==> config.mk <==
export PLATFORM = asap7
export DESIGN_NAME = marker_bbox_tracker
export DESIGN_NICKNAME = d
export VERILOG_FILES = /design/src/rtl/marker_bbox_tracker.sv
export SDC_FILE = /design/constraint.sdc
export NUM_CORES = 1
export LEC_CHECK = 0
export ABC_AREA = 1
export BUFFER_PORTS_ARGS = -buffer_cell BUFx2_ASAP7_75t_R
export CORE_AREA = 1.5 1.5 26.4 26.6
export CORNER = TC
export DETAILED_ROUTE_END_ITERATION = 8
export DIE_AREA = 0 0 27.9 28.1
export PLACE_DENSITY = 0.6
export RECOVER_POWER = 100
export SYNTH_ARGS = -nofsm -noshare
export SYNTH_HDL_FRONTEND = slang
export SYNTH_SLANG_ARGS = --single-unit
==> constraint.sdc <==
# times in ps, capacitances in fF
create_clock -name i_clk -period 490 [get_ports i_clk]
set_input_delay 98 -clock i_clk [delete_from_list [all_inputs] [get_ports i_clk]]
set_output_delay 98 -clock i_clk [all_outputs]
set_load 0.5 [all_outputs]
==> src/rtl/marker_bbox_tracker.sv <==
// Red/blue colour-marker tracker: builds a per-frame bounding box for each player from the
// camera pixel stream and commits the boxes to the game logic at every frame end.
module marker_bbox_tracker #(
   parameter logic [7:0]  TH_HI       = 8'd160,
   parameter logic [7:0]  TH_LO       = 8'd90,
   parameter int          MIN_PIX     = 16,
   parameter int          LOST_FRAMES = 4,
   parameter logic [10:0] DEFAULT_POS = 11'd200
) (
   input  logic             i_clk,
   input  logic             i_rst,
   input  logic             i_pix_valid,
   input  logic [10:0]      i_x,
   input  logic [10:0]      i_y,
   input  logic [7:0]       i_R,
   input  logic [7:0]       i_G,
   input  logic [7:0]       i_B,
   input  logic             i_frame_end,
   output logic [1:0][10:0] o_left,
   output logic [1:0][10:0] o_right,
   output logic [1:0][10:0] o_up,
   output logic [1:0][10:0] o_down,
   output logic [1:0]       o_lost,
   output logic             o_predict_valid
);

   localparam logic [10:0] X_MAX    = 11'd639;
   localparam logic [10:0] Y_MAX    = 11'd479;
   localparam logic [10:0] MIN_INIT = 11'h7FF;
   localparam logic [18:0] CNT_MAX  = '1;
   localparam logic [18:0] MIN_CNT  = 19'(MIN_PIX);
   localparam logic [2:0]  LOST_MAX = 3'(LOST_FRAMES);

   typedef enum logic {
      SYNC,
      ACCUM
   } state_t;

   state_t           r_state;
   state_t           w_stateNxt;
   logic             w_commit;
   logic             w_inRange;
   logic [1:0]       w_match;
   logic [1:0]       w_hit;
   logic [1:0]       w_detect;

   logic [1:0][10:0] r_minX;
   logic [1:0][10:0] r_maxX;
   logic [1:0][10:0] r_minY;
   logic [1:0][10:0] r_maxY;
   logic [1:0][18:0] r_cnt;
   logic [1:0][10:0] w_minXNxt;
   logic [1:0][10:0] w_maxXNxt;
   logic [1:0][10:0] w_minYNxt;
   logic [1:0][10:0] w_maxYNxt;
   logic [1:0][18:0] w_cntNxt;
   logic [1:0][2:0]  r_miss;

   always_ff @(posedge i_clk) begin
      if (i_rst) begin
         r_state <= SYNC;
      end else begin
         r_state <= w_stateNxt;
      end
   end

   // The first frame end after reset only aligns us to the frame; later ones commit.
   always_comb begin
      w_stateNxt = r_state;
      w_commit   = 1'b0;
      case (r_state)
         SYNC: begin
            if (i_frame_end) begin
               w_stateNxt = ACCUM;
            end
         end
         ACCUM: begin
            w_commit = i_frame_end;
         end
         default: w_stateNxt = SYNC;
      endcase
   end

   assign w_match[0] = (i_R >= TH_HI) && (i_G <= TH_LO) && (i_B <= TH_LO);
   assign w_match[1] = (i_B >= TH_HI) && (i_R <= TH_LO) && (i_G <= TH_LO);
   assign w_inRange  = (i_x <= X_MAX) && (i_y <= Y_MAX);
   assign w_hit      = (i_pix_valid && w_inRange && (r_state == ACCUM)) ? w_match : 2'b00;

   // Next accumulator values include the current pixel, so a frame-end pixel still counts.
   always_comb begin
      w_minXNxt = r_minX;
      w_maxXNxt = r_maxX;
      w_minYNxt = r_minY;
      w_maxYNxt = r_maxY;
      w_cntNxt  = r_cnt;
      w_detect  = 2'b00;
      for (int k = 0; k < 2; k++) begin
         if (w_hit[k]) begin
            if (i_x < r_minX[k]) w_minXNxt[k] = i_x;
            if (i_x > r_maxX[k]) w_maxXNxt[k] = i_x;
            if (i_y < r_minY[k]) w_minYNxt[k] = i_y;
            if (i_y > r_maxY[k]) w_maxYNxt[k] = i_y;
            if (r_cnt[k] != CNT_MAX) w_cntNxt[k] = r_cnt[k] + 19'd1;
         end
         w_detect[k] = (w_cntNxt[k] >= MIN_CNT);
      end
   end

   always_ff @(posedge i_clk) begin
      if (i_rst || w_commit) begin
         r_minX <= {2{MIN_INIT}};
         r_maxX <= '0;
         r_minY <= {2{MIN_INIT}};
         r_maxY <= '0;
         r_cnt  <= '0;
      end else begin
         r_minX <= w_minXNxt;
         r_maxX <= w_maxXNxt;
         r_minY <= w_minYNxt;
         r_maxY <= w_maxYNxt;
         r_cnt  <= w_cntNxt;
      end
   end

   // A weak frame keeps the old box; only the miss that reaches the limit reverts it.
   always_ff @(posedge i_clk) begin
      if (i_rst) begin
         o_left          <= {2{DEFAULT_POS}};
         o_right         <= {2{DEFAULT_POS}};
         o_up            <= {2{DEFAULT_POS}};
         o_down          <= {2{DEFAULT_POS}};
         o_lost          <= 2'b00;
         o_predict_valid <= 1'b0;
         r_miss          <= '0;
      end else begin
         o_predict_valid <= w_commit;
         if (w_commit) begin
            for (int k = 0; k < 2; k++) begin
               if (w_detect[k]) begin
                  o_left[k]  <= w_minXNxt[k];
                  o_right[k] <= w_maxXNxt[k];
                  o_up[k]    <= w_minYNxt[k];
                  o_down[k]  <= w_maxYNxt[k];
                  r_miss[k]  <= 3'd0;
                  o_lost[k]  <= 1'b0;
               end else if (r_miss[k] < LOST_MAX) begin
                  r_miss[k] <= r_miss[k] + 3'd1;
                  if ((r_miss[k] + 3'd1) == LOST_MAX) begin
                     o_left[k]  <= DEFAULT_POS;
                     o_right[k] <= DEFAULT_POS;
                     o_up[k]    <= DEFAULT_POS;
                     o_down[k]  <= DEFAULT_POS;
                     o_lost[k]  <= 1'b1;
                  end
               end
            end
         end
      end
   end

endmodule

==> reports/metrics.yaml, run 1 <==
status: "finished, final reports clean"
final-hold-violation-count: 0
wirelength_um: 4395
grt_max_degree: 71
clkLatencyLatePin_ps: 84
cp_slowest_cell: "DFFHQNx1"
synth_top_area_cell: "DFFHQNx1"
hold_class: "in -> reg"
fmax_mhz: 2144
num_antenna_cells: 0
drive_gt1_share_pct: 23.19
clock_path_buffers: 3
worstPathRequired_ps: 551
synth_top_area_share_pct: 31.64
cts_resized: 0
cap_violations: 0
numPortBuffers: 134
place_area_um2: 210.4
crit_path_end_kind: "register"
start_kind: "register"
synthesis.area_um2: 195.4
h-tree-depth: 1
clkTransAtPathRegs_ps: 16
clock_sinks: 212
fillCellCount: 2921
dp.final_hpwl_um: 3430
drv_slew: 0
gp_congestion: 0.5524
crit_type: "reg -> reg"
area_delta_synth_final_pct: 9.822
netlist_top_cells_area: "DFFHQNx1 (32%), NAND2x1 (10%), AOI21x1 (8.4%), NOR2x1 (7.5%), OAI21x1 (7.2%)"
post_drt_via_cell_ratio: 6.806
ys_warn_count: 1
final-setup-viol-count: 0
postCtsSetupRepairBufs: 0
start_util_pct: 31.66
ys_ff_latch: 212
nets: 1813
vias: 13290
grt_overflow: 0
arrival_ps: 527
wl_per_cell_um: 2.252
die_x_um: 27.90
syn_inst: 1631
cp_top_family: "simple AND/OR/NAND/NOR gates"
min_period_over_period_pct: 95.19
fp.dieH_um: 28.10
irDropWorstVdd_mv: 3.265
yosysSeqAreaShare_pct: 31.64
tightest_slew_ps: 198.8
rsz0062_at_grt: "no"
numCtsBuffers: 15
setup_tns_ps: 0
path_cells: "NOR2x2, NAND2x2, NOR2x2, AND3x1, NOR2x1, NAND2x1, NAND2x1, INVx1, NOR2x1, NAND2x1, NOR2x1, AOI21x1, BUFx6f, NAND2x1, AOI21x1"
worst-path-buf-inv: 2
ant_nets: 0
dr.first_iter.drc_count: 166
cts-root-buf: "BUFx8"
critical-path-max-stage-delay_ps: 67
final_cell_mix: "INVx1 (240), NAND2x1 (235), DFFHQNx1 (212), NOR2x1 (170), BUFx2 (168)"
cpMostUsedCell: "NAND2x1"
finClkSkew_ps: 7.681
yosysUniqueCellTypes: 39
maxSlewHeadroom_pct: 37.88
powerDensity_nw_per_um2: 4723
first_global_vias: 12370
finalInstanceArea_um2: 214.5
ioPinCount: 141
dieArea_um2: 784.0
layout_commonest_cell: "INVx1"
p_leak_nw: 205.8
track_usage_pct: 6.674
syn_avg_cell_area_um2: 0.1198
firstDrtPassIters: 4
fin_crit_ps: 466.4
core_area_um2: 617.0
cts_tree: "built"
path_max_fanout: 12
grt_pass1_wl_um: 6740
ctsHoldBuffers: 0
route.detailed.drc: 0
rows: 92
-- Yosys cell counts (all sizes together) --
| cell | n |
|---|---|
| XOR2 | 17 |
| AO21 | 58 |
| AO22 | 7 |
| OAI21 | 120 |
| OR2 | 8 |
| OAI22 | 7 |
| XNOR2 | 16 |
| AO31 | 1 |
| AND5 | 3 |
| NAND2 | 242 |
| AND3 | 34 |
| AOI211 | 1 |
| INV | 246 |
| AND2 | 66 |
| OA22 | 3 |
| OA21 | 38 |
| MAJ | 6 |
| AOI22 | 12 |
| OR3 | 36 |
| TIELO | 1 |
| AND4 | 2 |
| NOR2 | 178 |
| NOR3 | 17 |
| AOI21 | 140 |
| BUF | 92 |
| NAND3 | 57 |
| OR4 | 6 |
| OA211 | 5 |
| DFFHQN | 212 |
-- report_power, final --
part           leakage, nW  total [W]  switching [W]  internal, W
Clock                 8.36   0.000417       0.000192     0.000225
Sequential            45.9   0.000516    0.000000926     0.000515
Combinational          152  0.0000807      0.0000551    0.0000254
Total                  206    0.00101       0.000248     0.000765
-- final timing paths --
kind	startpoint	end	slack (ps)	cells past startpoint
worst max-delay path	r_cnt[0]	o_down[1]	24	15
worst min-delay path	i_frame_end	r_state	43	2
worst max register to register	r_cnt[0]	o_down[1]	24	15
worst min register to register	r_cnt[1]	r_cnt[1]	58	1
-- cells by family after synthesis --
family          Yosys count  share of synthesized area [%]
xor+xnor                 33                          2.709
compound gates          392                          22.73
fa+ha+maj                 6                         0.4030
other cells               1                        0.02239
simple gates            649                          33.10
buf+inv                 338                          9.396
flops                   212                          31.64
-- flip-flops by register name, indices dropped and copies added (netlist names) --
register         cells
o_up                22
r_miss               6
o_left              22
r_minY              22
r_maxY              18
o_lost               2
o_down              18
r_minX              22
r_state              1
o_right             20
o_predict_valid      1
r_cnt               38
r_maxX              20
-- layout make-up --
type | instances | area (um2) | share of cell area [%]
multi-input combinational | 1080 | 114.4 | 53.31
tie | 6 | 0.2624 | 0.1223
sequential | 212 | 61.82 | 28.81
inverter | 246 | 10.88 | 5.070
tap | 184 | 5.365 | 2.501
clock buffer | 19 | 5.161 | 2.406
timing repair buffer | 202 | 16.18 | 7.543
clock inverter | 3 | 0.4957 | 0.2311
-- metrics by stage --
stage	power, W	setup WS [ps]	util, %	std cells	hold slack, ps
floorplan	0.0005975	19.38	-	1636	56.19
global placement	0.0006136	7.264	34.11	1930	57.28
detailed placement	0.0006141	4.349	34.11	1930	58.28
CTS	0.001021	29.68	35.02	1952	38.36
global route	0.001038	5.551	34.77	1952	38.06
finish	0.001013	23.58	34.77	1952	43.48
-- routing by layer --
layer,part of all wire (%),track usage (%),vias to the layer above,wire length [um]
M6,0,0,0,0
M7,0,0,-,0
M5,3.1,1.514,0,138
M4,6.7,1.567,99,293
M2,43,16.31,7286,1893
M3,47,13.10,487,2069
M1,-,-,5413,-
-- worst reg2reg max path, stage delays in order (launching register included) --
cell and delay [ps]:
DFFHQNx1 67, NOR2x2 24, NAND2x2 20, NOR2x2 24
AND3x1 52, NOR2x1 43, NAND2x1 31, NAND2x1 21
INVx1 20, NOR2x1 14, NAND2x1 16, NOR2x1 13
AOI21x1 26, BUFx6f 30, NAND2x1 32, AOI21x1 13
Note: power is estimated with default switching activity, not from simulation.
==> inputs of run 2 (changes only) <==
==> constraint.sdc (replaced) <==
# times in ps, capacitances in fF
create_clock -name i_clk -period 485 [get_ports i_clk]
set_input_delay 97 -clock i_clk [delete_from_list [all_inputs] [get_ports i_clk]]
set_output_delay 97 -clock i_clk [all_outputs]
set_load 0.5 [all_outputs]
==> reports/metrics.yaml, run 2 (synthesized netlist as in run 1, its figures left out) <==
cts_resized: 0  # unchanged
crit_path_end_kind: "register"
irDropWorstVdd_mv: 2.657  # -19%
clkLatencyLatePin_ps: 87  # +3 ps
layout_commonest_cell: "INVx1"
finClkSkew_ps: 9.475  # +1.794 ps
numCtsBuffers: 15  # unchanged
layout_setup_ws_ps: 19.18  # -4.396 ps
swShare_pct: 24.09  # -0.34 points
numPortBuffers: 134  # unchanged
grt_overflow: 0  # unchanged
arrival_ps: 537  # +9 ps
finalInstanceArea_um2: 216.5  # +0.91%
p_int_w: 0.0008094  # +5.7%
vias: 13390  # +0.77%
final_cells: 1965  # +0.67%
fp.dieH_um: 28.10  # unchanged
wl_per_cell_um: 2.237  # -0.66%
nets: 1823  # +0.55%
fmax_mhz: 2147  # +0.13%
postCtsSetupRepairBufs: 0  # unchanged
ff2ff_path_depth: 15  # unchanged
die_x_um: 27.90  # unchanged
cap_violations: 0  # unchanged
ctsHoldBuffers: 0  # unchanged
clockPowerShare_pct: 43.6  # +2.4 points
h-tree-depth: 1  # unchanged
grt_max_degree: 71  # unchanged
final-hold-violation-count: 0  # unchanged
largest_reg_flops: 38  # unchanged
dp.final_hpwl_um: 3432  # about the same
dieArea_um2: 784.0  # unchanged
rsz0062_at_grt: "no"
p_leak_nw: 210.3  # +2.2%
ioPinCount: 141  # unchanged
seqPwrFrac_pct: 48.8  # -2.1 points
post_drt_via_cell_ratio: 6.813  # +0.10%
rows: 92  # unchanged
clock_sinks: 212  # unchanged
firstDrtPassIters: 4  # unchanged
cts-root-buf: "BUFx8"
switching_power_w: 0.0002570  # +3.8%
gp_congestion: 0.5500  # -0.43%
route.detailed.drc: 0  # unchanged
area_delta_synth_final_pct: 10.82
clkTransAtPathRegs_ps: 18  # about the same
ant_nets: 0  # unchanged
dr.first_iter.drc_count: 217  # +31%
maxSlewHeadroom_pct: 26.68  # -11 points
drive_gt1_share_pct: 23.98  # +0.79 points
grt_pass1_wl_um: 6739  # about the same
start_kind: "register"
regMostFlops: "r_cnt"
final_cell_mix: "INVx1 (240), NAND2x1 (234), DFFHQNx1 (212), NOR2x1 (168), BUFx2 (163)"
core_area_um2: 617.0  # unchanged
wirelength_um: 4395  # unchanged
drv_slew: 0  # unchanged
p_total_w: 0.001067  # +5.3%
dp.cells: 1940  # +0.52%
min_period_over_period_pct: 96.04  # +0.86 points
tightest_slew_ps: 234.6  # +35.86 ps
hold_class: "in -> reg"
p_comb_share_pct: 7.6  # -0.4 points
whs_path_depth: 2  # unchanged
crit_type: "reg -> reg"
powerDensity_nw_per_um2: 4926  # +4.3%
hold_ws_ps: 36.75  # -6.724 ps
fin_crit_ps: 465.8  # -0.6037 ps
place_area_um2: 211.4  # +0.47%
path_max_fanout: 26  # +14
num_antenna_cells: 0  # unchanged
start_util_pct: 31.66  # unchanged
track_usage_pct: 6.684  # +0.010 points
clock_path_buffers: 3  # unchanged
cts_tree: "built"
pre_cts_slack_ps: -0.3292  # -4.678 ps
worstPathRequired_ps: 556  # +5 ps
status: "finished, final reports clean"
first_global_vias: 12440  # +0.54%
final-setup-viol-count: 0  # unchanged
run 2: cell count changes in the layout (fill, tap and decap cells not counted), moves of 2 or more:
cell,previous run,this run
BUFx3,21,34
BUFx6f,14,16
INVx8,0,2
BUFx4f,0,2
BUFx2,168,163
NOR2x1,170,168
NOR2x2,8,10
run 2: stage by stage:
stage | TNS, ps | utilization [%]
after floorplan | 0 | -
after global placement | 0 | 34.27
after detailed placement | -0.3292 | 34.27
after CTS | 0 | 35.29
after global routing | 0 | 35.09
final | 0 | 35.09
run 2: layer usage:
metal  GRT usage [%]  vias to the layer above  routed length [um]
M1                 -                     5435                   -
M3             12.99                      562                2051
M7                 0                        -                   0
M2             16.30                     7289                1842
M4             1.705                       99                 352
M6                 0                        0                   0
M5             1.600                        2                 148
run 2: cell type report:
cell class	count	area [um2]
Clock buffer	23	6.036
Clock inverter	2	0.2916
Fill cell	2950	400.5
Inverter	246	10.88
Multi-Input combinational cell	1080	114.7
Sequential cell	212	61.82
Tap cell	184	5.365
Tie cell	6	0.2624
Timing Repair Buffer	212	17.16
run 2: final timing paths:
check | start | end | slack [ps]
hold / removal | i_frame_end | o_predict_valid | 37
hold reg to reg | r_cnt[1] | r_cnt[1] | 58
setup reg to reg | r_cnt[32] | o_left[11] | 19
setup / recovery | r_cnt[32] | o_left[11] | 19
run 2: power by group through the flow:
stage	combinational, W	clock [W]	sequential, W
global placement	0.0000822	0	0.000538
global route	0.0000856	0.000488	0.000519
detailed placement	0.0000829	0	0.000538
floorplan	0.0000662	0	0.000537
finish	0.0000812	0.000465	0.000521
CTS	0.0000830	0.000472	0.000521
run 2: critical path, cell delays in order (launching register included):
cell	delay, ps
DFFHQNx1	67
NOR2x1	28
NAND2x1	27
NOR2x1	26
NAND3x1	41
INVx2	20
NOR2x2	24
BUFx3	28
NAND3x1	13
NAND3x1	19
NOR2x1	20
NAND2x2	21
NOR3x1	20
BUFx5	41
OAI21x1	24
AOI21x1	13
==> inputs of run 3 (changes only) <==
--- a/config.mk
+++ b/config.mk
@@ -13,6 +13,7 @@
 export DIE_AREA = 0 0 27.9 28.1
 export PLACE_DENSITY = 0.6
 export RECOVER_POWER = 100
+export SETUP_SLACK_MARGIN = 30.0
 export SYNTH_ARGS = -nofsm -noshare
 export SYNTH_HDL_FRONTEND = slang
 export SYNTH_SLANG_ARGS = --single-unit
==> reports/metrics.yaml, run 3 (synthesized netlist as in run 1, its figures left out) <==
fmax_mhz: 2202  # +2.6%
ant_nets: 0  # unchanged
wirelength_um: 4466  # +1.6%
post_drt_via_cell_ratio: 6.683  # -1.9%
seqPwrFrac_pct: 51.0  # +2.2 points
track_usage_pct: 6.700  # +0.016 points
numCtsBuffers: 15  # unchanged
p_int_w: 0.0007654  # -5.4%
first_global_vias: 12390  # -0.43%
start_kind: "register"
drive_gt1_share_pct: 28.19  # +4.2 points
route.detailed.drc: 0  # unchanged
p_leak_nw: 228.1  # +8.5%
clock_path_buffers: 3  # unchanged
area_delta_synth_final_pct: 14.98
swShare_pct: 25.10  # +1.0 points
hold_class: "in -> reg"
firstDrtPassIters: 4  # unchanged
finClkSkew_ps: 9.255  # -0.2202 ps
worstPathRequired_ps: 556  # about the same
drv_slew: 0  # unchanged
path_max_fanout: 7  # -73%
die_x_um: 27.90  # unchanged
switching_power_w: 0.0002565  # -0.17%
arrival_ps: 525  # -12 ps
regMostFlops: "r_cnt"
crit_type: "reg -> reg"
ioPinCount: 141  # unchanged
final-setup-viol-count: 0  # unchanged
grt_pass1_wl_um: 6739  # unchanged
cts_tree: "built"
path_cells: "INVx1, NAND2x1, NOR2x2, NAND3x1, NOR2x1, NAND3x2, OAI21x1, NAND2x1, NAND2x1, NOR2x1, NAND3x2, AOI21x1, BUFx3, BUFx3, BUFx3, NAND2x1, NAND2x1"
powerDensity_nw_per_um2: 4550  # -7.6%
start_util_pct: 31.66  # unchanged
cts-root-buf: "BUFx8"
cpMostUsedCell: "NAND2x1"
numPortBuffers: 134  # unchanged
final_cell_mix: "INVx1 (240), DFFHQNx1 (212), NAND2x1 (208), NOR2x1 (166), BUFx2 (166)"
p_comb_share_pct: 8.4  # +0.8 points
clkTransAtPathRegs_ps: 16  # about the same
dp.final_hpwl_um: 3416  # -0.45%
min_period_over_period_pct: 93.65  # -2.4 points
hold_ws_ps: 39.44  # +2.684 ps
p_total_w: 0.001022  # -4.2%
rows: 92  # unchanged
rsz0062_at_grt: "yes"
ctsHoldBuffers: 0  # unchanged
crit_path_end_kind: "register"
clockPowerShare_pct: 40.6  # -3.0 points
fp.dieH_um: 28.10  # unchanged
critical-path-max-stage-delay_ps: 62  # -4 ps
grt_max_degree: 110  # +55%
grt_overflow: 0  # unchanged
h-tree-depth: 1  # unchanged
tightest_slew_ps: 260.3  # +25.64 ps
fillCellCount: 2908  # -1.4%
dr.first_iter.drc_count: 162  # -25%
wl_per_cell_um: 2.205  # -1.4%
maxSlewHeadroom_pct: 18.67  # -8.0 points
cp_slowest_cell: "DFFHQNx1"
irDropWorstVdd_mv: 2.751  # +3.5%
setup_tns_ps: 0  # unchanged
num_antenna_cells: 0  # unchanged
vias: 13530  # +1.1%
layout_commonest_cell: "INVx1"
core_area_um2: 617.0  # unchanged
fin_crit_ps: 454.2  # -11.61 ps
final-hold-violation-count: 0  # unchanged
largest_reg_flops: 38  # unchanged
gp_congestion: 0.5576  # +1.4%
cap_violations: 0  # unchanged
status: "finished, final reports clean"
clkLatencyLatePin_ps: 87  # about the same
dieArea_um2: 784.0  # unchanged
nets: 1884  # +3.3%
clock_sinks: 212  # unchanged
## run 3: cell count changes in the layout (fill, tap and decap cells not counted), moves of 2 or more
| cell | previous run | this run |
|---|---|---|
| BUFx3 | 34 | 86 |
| AND3x1 | 34 | 32 |
| NOR2x1 | 168 | 166 |
| BUFx2 | 163 | 166 |
| INVx5 | 0 | 2 |
| BUFx16f | 12 | 14 |
| NAND2x2 | 8 | 34 |
| NAND2x1 | 234 | 208 |
| NOR2x2 | 10 | 12 |
## run 3: what timing repair did
item / 4_1_cts / 5_1_grt
gates resized for setup: 1 / 19
pin swaps: 1 / 23
setup buffers: 3 / 27
cloned: 0 / 3
endpoints found under the setup margin: 27 / 80
## run 3: final cells by class
cell class	count	area [um2]	area share, %
multi-input cells	1080	116.7	51.96
well taps	184	5.365	2.389
tie cells	6	0.2624	0.1168
repair buffers	273	24.20	10.78
clock buffers	20	4.957	2.207
inverters	246	10.88	4.842
flip-flops and latches	212	61.82	27.52
clock inverters	4	0.4228	0.1882
## run 3: power by group through the flow
stage	clock, W	combinational, W	sequential [W]
2_1_floorplan	0	0.0000665	0.000537
3_5_place_dp	0	0.0000850	0.000538
4_1_cts	0.000421	0.0000852	0.000522
3_3_place_gp	0	0.0000846	0.000538
5_1_grt	0.000437	0.0000904	0.000519
6_report	0.000415	0.0000860	0.000521
## run 3: critical path: cells and delay by family (launching register included)
kind	cells	cell delay, ps
buffers and inverters	4	96
AOI/OAI and AO/OA	2	35
and+or+nand+nor	11	238
DFF	1	62
## run 3: final timing paths
| kind | start | endpoint | slack [ps] | cells after the start |
|---|---|---|---|---|
| min reg2reg | o_left[11] | o_left[11] | 62 | 3 |
| max reg2reg | r_state | o_down[3] | 31 | 17 |
| max | r_state | o_down[3] | 31 | 17 |
| min | i_frame_end | o_predict_valid | 39 | 2 |
## run 3: per-layer routing
layer  vias to the layer above  track usage (%)  wire [um]
M6                           0                0          0
M4                          87            1.621        329
M7                           -                0          0
M5                           0            1.418        120
M1                        5555                -          -
M3                         500            13.09       2117
M2                        7392            16.48       1898
## run 3: through the flow
stage | utilization (%) | instances | setup slack [ps] | cell area [um2]
floorplan | - | 1636 | 19.24 | 196.8
global route | 36.40 | 2025 | 10.92 | 224.6
detailed placement | 34.86 | 1966 | -7.331 | 215.1
CTS | 35.77 | 1993 | 30.55 | 220.7
finish | 36.40 | 2025 | 30.79 | 224.6
global placement | 34.86 | 1966 | -3.251 | 215.1
